[src/rtl/seg_pkg.sv]
// Shared constants for the seven-segment scan controller: digit codes,
// active-low glyph patterns {g..a} and the code-to-glyph lookup.
package seg_pkg;

    localparam logic [4:0] CODE_BLANK = 5'd16;
    localparam logic [4:0] CODE_DASH  = 5'd17;

    localparam logic [6:0] SEG_BLANK = 7'b1111111;
    localparam logic [6:0] SEG_DASH  = 7'b0111111;
    localparam logic [6:0] SEG_ERR   = 7'b1010101;

    // Hex glyphs, entry 15 (F) first so GLYPH_HEX[n] is digit n.
    localparam logic [15:0][6:0] GLYPH_HEX = {
        7'b0001110, 7'b0000110, 7'b0100001, 7'b1000110,
        7'b0000011, 7'b0001000, 7'b0010000, 7'b0000000,
        7'b1111000, 7'b0000010, 7'b0010010, 7'b0011001,
        7'b0110000, 7'b0100100, 7'b1111001, 7'b1000000
    };

    function automatic logic [6:0] glyph_lookup(input logic [4:0] code);
        logic [6:0] pattern;
        if (code < 5'd16)
            pattern = GLYPH_HEX[code[3:0]];
        else if (code == CODE_BLANK)
            pattern = SEG_BLANK;
        else if (code == CODE_DASH)
            pattern = SEG_DASH;
        else
            pattern = SEG_ERR;
        return pattern;
    endfunction

endpackage

[src/rtl/seg_glyph_rom.sv]
// Combinational digit-code to segment-pattern decode.
module seg_glyph_rom
    import seg_pkg::*;
(
    input  logic [4:0] code,
    output logic [6:0] pattern
);

    always_comb pattern = glyph_lookup(code);

endmodule

[src/rtl/seg_scan_ctrl.sv]
// Multiplexed seven-segment scanner: digit dwell timing, PWM brightness,
// per-digit blink and leading-zero suppression, with registered outputs.
module seg_scan_ctrl
    import seg_pkg::*;
#(
    parameter int NUM_DIGITS   = 4,
    parameter int DIV_LOG2     = 17,
    parameter int BLINK_FRAMES = 250
) (
    input  logic                    clk,
    input  logic                    rst,
    input  logic [5*NUM_DIGITS-1:0] digits,
    input  logic [NUM_DIGITS-1:0]   dp_in,
    input  logic [NUM_DIGITS-1:0]   blink_en,
    input  logic                    lz_suppress,
    input  logic [3:0]              brightness,
    output logic [6:0]              seg,
    output logic [NUM_DIGITS-1:0]   an,
    output logic                    dp,
    output logic                    frame_done
);

    localparam int IDX_W = $clog2(NUM_DIGITS);
    localparam int FRM_W = $clog2(BLINK_FRAMES + 1);

    logic [DIV_LOG2-1:0]   phase;
    logic [IDX_W-1:0]      idx;
    logic [FRM_W-1:0]      frame_cnt;
    logic                  blink_phase;

    logic                  phase_wrap;
    logic                  last_digit;
    logic                  frame_end;
    logic [4:0]            cur_code;
    logic [4:0]            rom_code;
    logic [6:0]            glyph;
    logic [NUM_DIGITS-1:0] lz_mask;
    logic                  lit;
    logic [NUM_DIGITS-1:0] an_next;
    logic                  dp_next;

    assign phase_wrap = &phase;
    assign last_digit = (idx == IDX_W'(NUM_DIGITS - 1));
    assign frame_end  = phase_wrap && last_digit;

    // lz_mask[i]: digit i is a zero with only zeros/blanks above it.
    always_comb begin
        logic lead;
        lz_mask = '0;
        lead    = 1'b1;
        for (int j = NUM_DIGITS - 1; j >= 1; j--) begin
            lz_mask[j] = lead && (digits[5*j +: 5] == 5'd0);
            lead       = lead && ((digits[5*j +: 5] == 5'd0) ||
                                  (digits[5*j +: 5] == CODE_BLANK));
        end
    end

    always_comb begin
        cur_code = digits[5*int'(idx) +: 5];
        rom_code = (lz_suppress && lz_mask[idx]) ? CODE_BLANK : cur_code;
    end

    seg_glyph_rom u_glyph_rom (
        .code    (rom_code),
        .pattern (glyph)
    );

    always_comb begin
        lit     = (phase[DIV_LOG2-1 -: 4] <= brightness) &&
                  !(blink_en[idx] && blink_phase);
        an_next = '1;
        dp_next = 1'b1;
        if (lit) begin
            an_next = ~(NUM_DIGITS'(1) << idx);
            dp_next = ~dp_in[idx];
        end
    end

    always_ff @(posedge clk) begin
        if (rst) begin
            phase       <= '0;
            idx         <= '0;
            frame_cnt   <= '0;
            blink_phase <= 1'b0;
            frame_done  <= 1'b0;
            seg         <= SEG_BLANK;
            an          <= '1;
            dp          <= 1'b1;
        end else begin
            phase      <= phase + 1'b1;
            frame_done <= frame_end;
            if (phase_wrap)
                idx <= last_digit ? '0 : idx + 1'b1;
            if (frame_end) begin
                if (frame_cnt == FRM_W'(BLINK_FRAMES - 1)) begin
                    frame_cnt   <= '0;
                    blink_phase <= ~blink_phase;
                end else begin
                    frame_cnt <= frame_cnt + 1'b1;
                end
            end
            seg <= glyph;
            an  <= an_next;
            dp  <= dp_next;
        end
    end

endmodule

[config.mk]
export PLATFORM = asap7
export DESIGN_NAME = seg_scan_ctrl
export DESIGN_NICKNAME = d
export VERILOG_FILES = /design/src/rtl/seg_pkg.sv /design/src/rtl/seg_glyph_rom.sv /design/src/rtl/seg_scan_ctrl.sv
export SDC_FILE = /design/constraint.sdc
export NUM_CORES = 1
export LEC_CHECK = 0
export BUFFER_PORTS_ARGS = -buffer_cell BUFx2_ASAP7_75t_R
export CORE_MARGIN = 0.5
export CORE_UTILIZATION = 56
export CORNER = BC
export CTS_CLUSTER_SIZE = 16
export DETAILED_ROUTE_END_ITERATION = 10
export HOLD_SLACK_MARGIN = 15.0
export PLACE_DENSITY = 0.83
export SYNTH_ARGS = -nofsm -noshare
export SYNTH_HDL_FRONTEND = slang
export SYNTH_SLANG_ARGS = --single-unit
[constraint.sdc]
# times in ps, capacitances in fF
create_clock -name clk -period 270 [get_ports clk]
set_input_delay 40.5 -clock clk [delete_from_list [all_inputs] [get_ports clk]]
set_output_delay 40.5 -clock clk [all_outputs]
set_load 5 [all_outputs]
# After elaboration in Yosys (flattened, before gate mapping)
# Memory sizes are Yosys's and may differ from the RTL's.
# Cells that the tools add are included.
dict set report word_totals {
  ff_bits 41
  romBits 112
  in_bits 35
  output_inout_bits 13
  word_cells 58
  n_memories 1
}
# name words word_bits rd rd_clocked_by_memory_dff wr line_no
set mem_list {}
lappend mem_list {{(no name shown)} 16 7 1 0 0 seg_pkg.sv:23} ;# pattern = GLYPH_HEX[code[3:0]];
dict set report op_classes {
  addsub 3
  mul 1
  n_lt_le_gt_ge 4
  n_eq_ne 6
  n_shift 2
  n_mux 13
  n_bitwise 4
  reduce_logical 16
}
# op count
set op_table {}
lappend op_table {{two-way mux 7 bit} 4}
lappend op_table {{equality test 5 bit, second input constant} 4}
lappend op_table {{variable part select 20 x 6 -> 5 bit} 1}
lappend op_table {{adder 17 x 1 -> 17 bit, second input constant} 1}
lappend op_table {{AND reduction 17 bit} 1}
lappend op_table {{logical NOT 5 bit} 3}
lappend op_table {{adder 8 x 1 -> 8 bit, second input constant} 1}
lappend op_table {{equality test 8 bit, second input constant} 1}
lappend op_table {{two-way mux 8 bit} 1}
lappend op_table {{logical AND 1 bit} 7}
lappend op_table {{binary-select mux 1 bit (select 2 bit)} 3}
lappend op_table {{less-than comparator 4 x 5 -> 1 bit, second input constant} 1}
lappend op_table {{less-than comparator 5 bit, second input constant} 1}
lappend op_table {{multiplier 3 x 2 -> 5 bit, first input constant} 1}
lappend op_table {{two-way mux 5 bit} 1}
lappend op_table {{<= comparator 4 bit} 1}
lappend op_table {{NOT 4 bit} 1}
lappend op_table {{<< shifter 1 x 2 -> 4 bit, first input constant} 1}
lappend op_table {{less-than comparator 2 x 3 -> 1 bit, second input constant} 1}
lappend op_table {{two-way mux 1 bit} 3}
lappend op_table {{NOT 1 bit} 3}
lappend op_table {{adder 2 x 1 -> 2 bit, second input constant} 1}
lappend op_table {{equality test 2 bit, second input constant} 1}
lappend op_table {{logical OR 1 bit} 2}
lappend op_table {{4 further kinds} 4}

# Logic depth before layout (Yosys ltp)
# Gate-level depths: netlist (run 1).
dict set report logic_depth {
  word_depth 12
  depth_mapped 8
  ltp_nobuf 6
}

# Modules after synthesis
# From an unflattened synthesis (run 1), not the netlist that was laid out.
dict set report hier_totals {
  cells_unflattened 269
  hier_area_um2 33.753
}
# module instances cells_each area_each_um2 seq_area_each_um2
set modules_own_cells {}
lappend modules_own_cells {seg_scan_ctrl 1 225 29.262 11.956}
lappend modules_own_cells {seg_glyph_rom 1 44 4.491 0.000}

# Least setup slack after synthesis (run 1)
# No wires, ideal clock.
dict set report synth_path {
  kind {register to register}
  startpoint {register phase[0]}
  endpoint {register frame_cnt[4]}
  arrival_time_ps 232.4
  path_slack_ps 22.4
  path_stages_with_launch 7
  path_buffers 0
  period_less_slack_ps 247.6
  path_cell_list {DFFHQNx1 > OR5x1 > OR5x1 > OR2x2 > OR5x1 > XOR2x2 > AND3x2}
}
dict set report synth_via {
  elab_chain_len 2
}
# item line_no
set synth_rtl {}
lappend synth_rtl {{start: declaration} seg_scan_ctrl.sv:26} ;# logic [DIV_LOG2-1:0] phase;
lappend synth_rtl {{start signal: assignment} seg_scan_ctrl.sv:90} ;# phase <= phase + 1'b1;
lappend synth_rtl {{AND reduction 17 bit} seg_scan_ctrl.sv:42} ;# assign phase_wrap = &phase;
lappend synth_rtl {{logical AND 1 bit} seg_scan_ctrl.sv:44} ;# assign frame_end = phase_wrap && last_digit;
lappend synth_rtl {{end signal: assignment} seg_scan_ctrl.sv:99} ;# frame_cnt <= frame_cnt + 1'b1;
lappend synth_rtl {{end: declaration} seg_scan_ctrl.sv:28} ;# logic [FRM_W-1:0] frame_cnt;
# No other way between the ends.
# A chain may end at the register's enable or synchronous reset.

# Worst setup path after layout (run 1)
dict set report layout_path {
  startpoint {register phase[2]}
  endpoint {register frame_cnt[4]}
}
# Same word-level chain as after synthesis.

==> results of run 1 <==
## through the flow
| step | total power, mW | instances | util [%] |
|---|---|---|---|
| after detailed placement | 0.308 | 368 | 64.7 |
| final | 0.463 | 377 | 66.4 |
| after CTS | 0.464 | 376 | 66.3 |
| after global routing | 0.473 | 377 | 66.4 |
| after global placement | 0.308 | 368 | 64.7 |
| after floorplan | 0.287 | 266 | - |
## worst min path at each step
stage                             from      endpoint  slack [ps]  cells after the start
after floorplan           frame_cnt[5]  frame_cnt[5]          44                      2
after global placement        phase[4]      phase[4]          45                      2
after detailed placement      phase[4]      phase[4]          46                      2
after CTS                          rst  frame_cnt[1]          16                      2
after global routing               rst  frame_cnt[1]          26                      3
final                              rst  frame_cnt[1]          27                      3
## flip-flops by register name, summed over array words and instances (netlist names)
signal	count
frame_done	1
dp	1
frame_cnt	8
idx	2
an	4
phase	17
seg	7
blink_phase	1
## final cells by class
cell class / count / area, um2 / share of cell area, %
Inverter: 26 / 1.14 / 2.79
Tap cell: 58 / 1.69 / 4.15
Clock buffer: 7 / 0.919 / 2.25
Multi-Input combinational cell: 187 / 20.7 / 50.8
Clock inverter: 1 / 0.0729 / 0.179
Timing Repair Buffer: 57 / 4.29 / 10.5
Sequential cell: 41 / 12.0 / 29.3
## power by group through the flow
stage                     sequential, mW  combinational, mW  clock (mW)
after floorplan                    0.243             0.0435           0
after global placement             0.243             0.0649           0
after detailed placement           0.243             0.0654           0
after CTS                          0.234             0.0654       0.164
after global routing               0.234             0.0683       0.171
final                              0.234             0.0657       0.163
## layer usage
metal / track usage [%] / up-vias
M7: 0 / -
M6: 0 / 0
M5: 1.93 / 0
M4: 2.65 / 39
M3: 18.9 / 125
M2: 20.3 / 1281
M1: - / 1032
## repair_timing
action | in CTS | in global routing
hold buffers | 0 | 1
setup buffers | 0 | 0
hold endpoints to repair | 0 | 1
## placed cells by master (no fill, tap or decap), types with 5 or more instances in the layout
| cell | n |
|---|---|
| BUFx2 | 53 |
| DFFHQNx1 | 41 |
| INVx1 | 26 |
| AND2x2 | 26 |
| OR3x1 | 19 |
| NAND2x1 | 19 |
| AND3x1 | 14 |
| OAI21x1 | 11 |
| OR2x2 | 10 |
| XOR2x2 | 9 |
| BUFx3 | 9 |
| AO21x1 | 8 |
| OA21x2 | 8 |
| OA211x2 | 7 |
| AOI211x1 | 7 |
| OR5x1 | 6 |
| NOR2x1 | 6 |
| AO211x2 | 6 |
| OR4x1 | 5 |
| AOI21x1 | 5 |
## cell families after synthesis
group	Yosys count	share of synthesized area (%)
and+or+nand+nor	113	30.1
AOI/OAI and AO/OA	59	22.8
DFF	41	34.4
buffers and inverters	38	6.01
adders and majority gates	3	1.13
xor gates and xnor gates	12	5.54
## tightest hold or removal path: cells and delay by family
family,cells,cell delay [ps]
buffers and inverters,2,32
AO/OA/AOI/OAI,1,8
==> metrics.log, run 1 <==
INFO  metric path_depth = 6
INFO  metric finalCriticalPeriod = 255 ps
INFO  metric post_synth_most_frequent_cells = 41 x DFFHQNx1, 26 x AND2x2, 26 x INVx1
INFO  metric pwr-share-seq = 50.5%
INFO  metric leakagePower = 25.4 nW
INFO  metric cts_repair_resize_count = 0
INFO  metric route.layer.m2.wl = 212 um
INFO  metric detailroute.via_count = 2,477
INFO  metric areaGrowthSynthToFinish = 17.3%
INFO  metric chipWidth = 8.87 um
INFO  metric r2r_setup_slack = 15 ps
INFO  metric synthDistinctLibCells = 31
INFO  metric wire_length_of_the_first_global_routing_pass = 929 um
INFO  metric detail-route-antenna-nets = 0
INFO  metric wl = 550 um
INFO  metric detail_route.first_pass.iterations = 3
INFO  metric synth.ff_latch_count = 41
INFO  metric status = completed
INFO  metric grt_overflow_total = 0
INFO  metric seq_area_frac_synth = 34.4%
INFO  metric placeable_area = 61.3 um2
INFO  metric synth_top_cell_area_share = 34.4%
INFO  metric postSynthNetCount = 301
INFO  metric max_stage_delay = 47 ps
INFO  metric cts_buffer_depth = 2
INFO  metric reg2reg_depth = 6
INFO  metric crit_path_from = phase[2]
INFO  metric ys_top_cells_by_area = DFFHQNx1 34%, AND2x2 6.6%, NAND2x1 4.8%
INFO  metric pwr-share-comb = 14.2%
INFO  metric timing.slew.headroom = 71.3%
INFO  metric critical_path_arrival = 287 ps
INFO  metric placed_area = 39.7 um2
INFO  metric r2r_start = phase[2]
INFO  metric cts_made_buffers = 5
INFO  metric avgSynthCellArea = 0.131 um2
INFO  metric route.detailed.vias_per_inst = 6.57
INFO  metric power.switching_fraction = 24.4%
INFO  metric initial_core_util = 56.6%
INFO  metric path_buf_inv = 0
INFO  metric top_layer_used = M5
INFO  metric drt_first_iter_violations = 34
INFO  metric holdCritPathClass = input pin to register
INFO  metric dpl.hpwl = 444 um
INFO  metric grt_max_degree = 24
INFO  metric yosys_warnings = 1
INFO  metric fmax = 3.91 GHz
INFO  metric power.internal = 0.350 mW
INFO  metric synth.most_common_cell = DFFHQNx1
INFO  metric setup_slack_placement = 13.2 ps
INFO  metric clock-root-buffer = BUFx2
INFO  metric number_of_rows_in_the_core_area = 29
INFO  metric worstSetupEndpoint = frame_cnt[4]
INFO  metric setup-tns-final = 0 ps
INFO  metric finalMaxSlewViolations = 0
INFO  metric rsz_0062_raised_after_global_routing = false
INFO  metric groute.usage.overall = 9.05%
INFO  metric final.period_utilization = 94.6%
INFO  metric power_switching = 0.113 mW
INFO  metric die_area = 78.7 um2
INFO  metric gp_routability_congestion = 0.548
INFO  metric route.m3.wl = 272 um
INFO  metric critPathRequiredTime = 302 ps
INFO  metric worst_r2r_endpoint = frame_cnt[4]
INFO  metric tightestPinTransition = 91.9 ps
INFO  metric cell_type_of_the_slowest_stage_on_the_worst_timing_path = DFFHQNx1
INFO  metric clock_sinks = 41
INFO  metric maxCapViolCount = 0
INFO  metric synth_largest_area_cell = DFFHQNx1
INFO  metric setup_slack = 14.5 ps
INFO  metric power.ir.vdd_worst = 0.00370 V
INFO  metric timing.final.hold_violations = 0
INFO  metric finalClockSkew = 4.46 ps
INFO  metric n_fill_cell = 313
INFO  metric crit_family = simple AND/OR/NAND/NOR gates
INFO  metric synth_ff_type = DFFHQNx1
INFO  metric clkTransAtPathRegs = 30 ps
INFO  metric clock_latency = 40 ps
INFO  metric drive_gt1_share = 43.9%
INFO  metric syn-instance-count = 266
INFO  metric m4WireLength = 43 um
INFO  metric cts_tree = built
INFO  metric cp_max_fo = 5
INFO  metric synth.cell_area = 34.7 um2
INFO  metric power.clock.fraction = 35.3%
INFO  metric pwr_density_cell = 11,400 nW/um2
INFO  metric htree_num_levels = 2
INFO  metric diodes = 0
INFO  metric floorplan.die.height = 8.87 um
INFO  metric crit_type = register to register
INFO  metric drcViolationCount = 0
INFO  metric grt_pass1_vias = 2,287
INFO  metric cp-end-kind = register
INFO  metric finalSetupViolCount = 0
INFO  metric hold_slack = 27.2 ps
INFO  metric wl_per_cell = 1.46 um
INFO  metric worstPathCellList = OR5x1 > OR5x1 > OR2x2 > OR5x1 > XOR2x2 > AND3x2
INFO  metric cpMostUsedCell = OR5x1
INFO  metric design.final.nets = 353
INFO  metric final_area = 40.7 um2
INFO  metric worstSetupStartpointType = register
INFO  metric port_buffers = 47
INFO  metric ios = 48
INFO  metric asyncSetResetFlopFracSynth = 0%
No activity file was read; power rests on OpenSTA's default activity.
==> run 2: changes to the inputs <==
- BUFFER_PORTS_ARGS: -buffer_cell BUFx2_ASAP7_75t_R -> unset
- CORE_UTILIZATION: 56 -> 63
- DONT_BUFFER_PORTS: unset -> 1
- MAX_ROUTING_LAYER: unset -> M5
==> metrics.log, run 2 (synthesis results as in run 1) <==
INFO  metric grt_max_degree = 27
INFO  metric ios = 48
INFO  metric n_fill_cell = 300
INFO  metric worstPathCellList = OR5x1 > OR5x1 > OR4x1 > BUFx3 > OR4x1 > AOI21x1 > BUFx2
INFO  metric gp_routability_congestion = 0.580
INFO  metric timing.final.hold_violations = 0
INFO  metric wire_length_of_the_first_global_routing_pass = 867 um
INFO  metric final.period_utilization = 94.0%
INFO  metric cp_max_fo = 10
INFO  metric cell_type_of_the_slowest_stage_on_the_worst_timing_path = DFFHQNx1
INFO  metric dpl.hpwl = 417 um
INFO  metric registers.top_by_ff_count = phase
INFO  metric cts_tree = built
INFO  metric placeable_area = 53.5 um2
INFO  metric fmax = 3.94 GHz
INFO  metric route.layer.m2.wl = 218 um
INFO  metric placed_area = 36.0 um2
INFO  metric diodes = 0
INFO  metric floorplan.die.height = 8.42 um
INFO  metric detail-route-antenna-nets = 0
INFO  metric tightestPinTransition = 129 ps
INFO  metric finalCriticalPeriod = 254 ps
INFO  metric cts_buffer_depth = 2
INFO  metric setup-tns-final = 0 ps
INFO  metric clock_sinks = 41
INFO  metric clock_latency = 40 ps
INFO  metric die_area = 70.9 um2
INFO  metric rsz_0062_raised_after_global_routing = false
INFO  metric cts_made_buffers = 5
INFO  metric timing.slew.headroom = 59.8%
INFO  metric pwr_density_cell = 11,000 nW/um2
INFO  metric detailroute.via_count = 2,328
INFO  metric finalSetupViolCount = 0
INFO  metric path_buf_inv = 2
INFO  metric m4WireLength = 50 um
INFO  metric final_area = 36.9 um2
INFO  metric drcViolationCount = 0
INFO  metric critical_path_arrival = 286 ps
INFO  metric grt_overflow_total = 0
INFO  metric clock-root-buffer = BUFx2
INFO  metric areaGrowthSynthToFinish = 6.38%
INFO  metric power.ir.vdd_worst = 0.00280 V
INFO  metric finish.cell_count_without_fillers = 326
INFO  metric top_regs = phase x17, frame_cnt x8, seg x7
INFO  metric holdCritPathClass = input pin to register
INFO  metric worstSetupStartpointType = register
INFO  metric leakagePower = 22.7 nW
INFO  metric route.m3.wl = 249 um
INFO  metric htree_num_levels = 2
INFO  metric finalClockSkew = 3.64 ps
INFO  metric drive_gt1_share = 34.2%
INFO  metric initial_core_util = 64.8%
INFO  metric cell_count_after_placement = 316
INFO  metric grt_pass1_vias = 2,092
INFO  metric status = completed
INFO  metric wl_per_cell = 1.65 um
INFO  metric route.detailed.vias_per_inst = 7.14
INFO  metric chipWidth = 8.42 um
INFO  metric clkTransAtPathRegs = 27 ps
INFO  metric port_buffers = 0
INFO  metric design.final.nets = 307
INFO  metric detail_route.first_pass.iterations = 4
INFO  metric drt_first_iter_violations = 33
INFO  metric cp-end-kind = register
INFO  metric crit_type = register to register
INFO  metric cts_repair_resize_count = 0
INFO  metric layout_commonest_cell = DFFHQNx1
INFO  metric finalMaxSlewViolations = 0
INFO  metric flip_flop_count_of_the_largest_register_all_copies_and_words_added = 17
INFO  metric max_stage_delay = 48 ps
INFO  metric crit_family = simple AND/OR/NAND/NOR gates
INFO  metric wl = 537 um
INFO  metric groute.usage.overall = 12.8%
INFO  metric critPathRequiredTime = 303 ps
INFO  metric maxCapViolCount = 0
INFO  metric layout_common_cells = 41 x DFFHQNx1, 26 x INVx1, 26 x AND2x2, 19 x OR3x1, 19 x NAND2x1
INFO  metric number_of_rows_in_the_core_area = 27
run 2: cell types whose count changed in the layout (fill, tap and decap cells not counted), sizes merged:
cell / before / now
BUF: 64 / 17
run 2: routing by layer:
layer	vias up	part of all wire [%]	global-route usage [%]
M7	-	0	-
M6	0	0	-
M5	0	3.5	3.02
M4	23	9.3	3.19
M3	129	46	18.4
M2	1237	41	23.7
M1	939	-	-
run 2: area by class of cell:
class                           instances  area (um2)  area share, %
Clock buffer                            6       0.598           1.62
Clock inverter                          1      0.0729          0.197
Inverter                               26        1.14           3.08
Multi-Input combinational cell        187        20.7           56.0
Sequential cell                        41        12.0           32.4
Tap cell                               54        1.57           4.26
Timing Repair Buffer                   11       0.919           2.49
run 2: repair_timing:
item / in CTS / in global routing
setup buffers: 0 / 0
hold buffers: 3 / 0
hold endpoints to repair: 9 / 0
run 2: worst min-delay path, cell delays in order:
cell and delay, ps:
AO21x1 11, AO21x1 13, NAND2x1 6
run 2: final timing paths:
check / start / endpoint / slack (ps) / depth (start not counted)
setup / recovery: phase[3] / frame_cnt[7] / 16 / 7
hold / removal: dp_in[2] / dp / 18 / 3
setup reg to reg: phase[3] / frame_cnt[7] / 16 / 7
hold reg to reg: phase[12] / phase[12] / 46 / 2
run 2: where the power goes:
| group | switching (mW) | total [mW] | internal (mW) |
|---|---|---|---|
| Sequential | 0.00234 | 0.234 | 0.232 |
| Combinational | 0.0261 | 0.0472 | 0.0210 |
| Clock | 0.0744 | 0.127 | 0.0523 |
| Total | 0.103 | 0.408 | 0.305 |
run 2: metrics by stage:
stage	utilization, %	power [mW]	worst slack, ps	hold WS, ps
6_report	69.0	0.408	16.2	17.6
5_1_grt	69.0	0.416	11.6	17.2
4_1_cts	69.0	0.409	18.2	17.5
3_5_place_dp	67.3	0.289	21.3	36.3
3_3_place_gp	67.3	0.288	24.3	36.2
2_1_floorplan	-	0.287	22.4	43.6
==> run 3: changes to the inputs <==
- RECOVER_POWER: unset -> 100
==> metrics.log, run 3 (synthesis results as in run 1) <==
INFO  metric status = completed
INFO  metric finalCriticalPeriod = 258 ps
INFO  metric cp-end-kind = register
INFO  metric clock-root-buffer = BUFx2
INFO  metric layout_common_cells = 41 x DFFHQNx1, 26 x INVx1, 26 x AND2x2, 19 x OR3x1, 19 x NAND2x1
INFO  metric groute.usage.overall = 12.8%
INFO  metric htree_num_levels = 2
INFO  metric cts_made_buffers = 5
INFO  metric crit_type = register to register
INFO  metric grt_pass1_vias = 2,092
INFO  metric timing.slew.headroom = 59.9%
INFO  metric power.ir.vdd_worst = 0.00280 V
INFO  metric detailroute.via_count = 2,315
INFO  metric die_area = 70.9 um2
INFO  metric tightestPinTransition = 128 ps
INFO  metric top_regs = phase x17, frame_cnt x8, seg x7
INFO  metric wire_length_of_the_first_global_routing_pass = 867 um
INFO  metric drive_gt1_share = 34.2%
INFO  metric cp_max_fo = 10
INFO  metric worstSetupStartpointType = register
INFO  metric number_of_rows_in_the_core_area = 27
INFO  metric grt_overflow_total = 0
INFO  metric ios = 48
INFO  metric drt_first_iter_violations = 33
INFO  metric holdCritPathClass = input pin to register
INFO  metric cts_tree = built
INFO  metric gp_routability_congestion = 0.580
INFO  metric dpl.hpwl = 417 um
INFO  metric detail_route.first_pass.iterations = 4
INFO  metric registers.top_by_ff_count = phase
INFO  metric flip_flop_count_of_the_largest_register_all_copies_and_words_added = 17
INFO  metric route.detailed.vias_per_inst = 7.10
INFO  metric clkTransAtPathRegs = 27 ps
INFO  metric finalClockSkew = 3.51 ps
INFO  metric setup_slack_placement = 21.3 ps
INFO  metric areaGrowthSynthToFinish = 6.22%
INFO  metric grt_max_degree = 27
INFO  metric design.final.nets = 307
INFO  metric finalPower = 0.408 mW
INFO  metric timing.final.hold_violations = 0
INFO  metric cts_setup_buffers = 0
INFO  metric final.period_utilization = 95.7%
INFO  metric cts_buffer_depth = 2
INFO  metric wl = 536 um
INFO  metric rsz_0062_raised_after_global_routing = false
INFO  metric pwr_density_cell = 11,100 nW/um2
INFO  metric leakagePower = 22.5 nW
INFO  metric detail-route-antenna-nets = 0
INFO  metric setup_slack = 11.7 ps
INFO  metric finalMaxSlewViolations = 0
INFO  metric wl_per_cell = 1.64 um
INFO  metric clock_latency = 40 ps
INFO  metric port_buffers = 0
INFO  metric floorplan.die.height = 8.42 um
INFO  metric layout_commonest_cell = DFFHQNx1
INFO  metric fmax = 3.87 GHz
INFO  metric setup-tns-final = 0 ps
INFO  metric maxCapViolCount = 0
INFO  metric critPathRequiredTime = 303 ps
INFO  metric critical_path_arrival = 291 ps
INFO  metric placeable_area = 53.5 um2
INFO  metric drcViolationCount = 0
INFO  metric diodes = 0
INFO  metric finalSetupViolCount = 0
INFO  metric clock_sinks = 41
INFO  metric initial_core_util = 64.8%
INFO  metric chipWidth = 8.42 um
==> run 3: routing by layer <==
| layer | routed length [um] | track usage (%) |
|---|---|---|
| M4 | 53 | 3.19 |
| M3 | 248 | 18.4 |
| M6 | 0 | - |
| M5 | 19 | 3.02 |
| M7 | 0 | - |
| M2 | 215 | 23.7 |
==> run 3: critical path, cell delays in order, from the launching register on <==
cell      delay (ps)
DFFHQNx1          48
OR5x1             37
OR5x1             44
OR4x1             36
BUFx2             28
OR4x1             31
AOI21x1            9
BUFx2             14
==> run 3: area by class of cell <==
type / instances / area [um2]
Inverter: 26 / 1.14
Tap cell: 54 / 1.57
Clock buffer: 6 / 0.598
Fill cell: 304 / 16.7
Clock inverter: 1 / 0.0729
Multi-Input combinational cell: 187 / 20.7
Sequential cell: 41 / 12.0
Timing Repair Buffer: 11 / 0.860
==> run 3: metrics by stage <==
step	area [um2]	std cells	util (%)	hold slack, ps
2_1_floorplan	34.7	266	-	43.6
3_3_place_gp	36.0	316	67.3	36.2
3_5_place_dp	36.0	316	67.3	36.3
4_1_cts	36.9	326	69.0	17.5
5_1_grt	36.9	326	68.9	17.2
6_report	36.9	326	68.9	17.6
==> run 3: power by group <==
group	leakage (nW)	total (mW)	internal, mW	switching, mW
Clock	0.495	0.127	0.0522	0.0744
Sequential	6.41	0.234	0.232	0.00233
Combinational	15.6	0.0470	0.0209	0.0261
Total	22.5	0.408	0.305	0.103
==> run 3: worst paths after layout <==
check | startpoint | to | slack (ps) | depth (start not counted)
min | dp_in[2] | dp | 18 | 3
min reg2reg | phase[12] | phase[12] | 46 | 2
max reg2reg | phase[3] | frame_cnt[7] | 12 | 7
max | phase[3] | frame_cnt[7] | 12 | 7
==> run 3: what timing repair did <==
action                                 CTS  global route
setup endpoints to repair                0             0
endpoints found under the hold margin    9             0
gates resized for setup                  0             0
hold buffers                             3             0
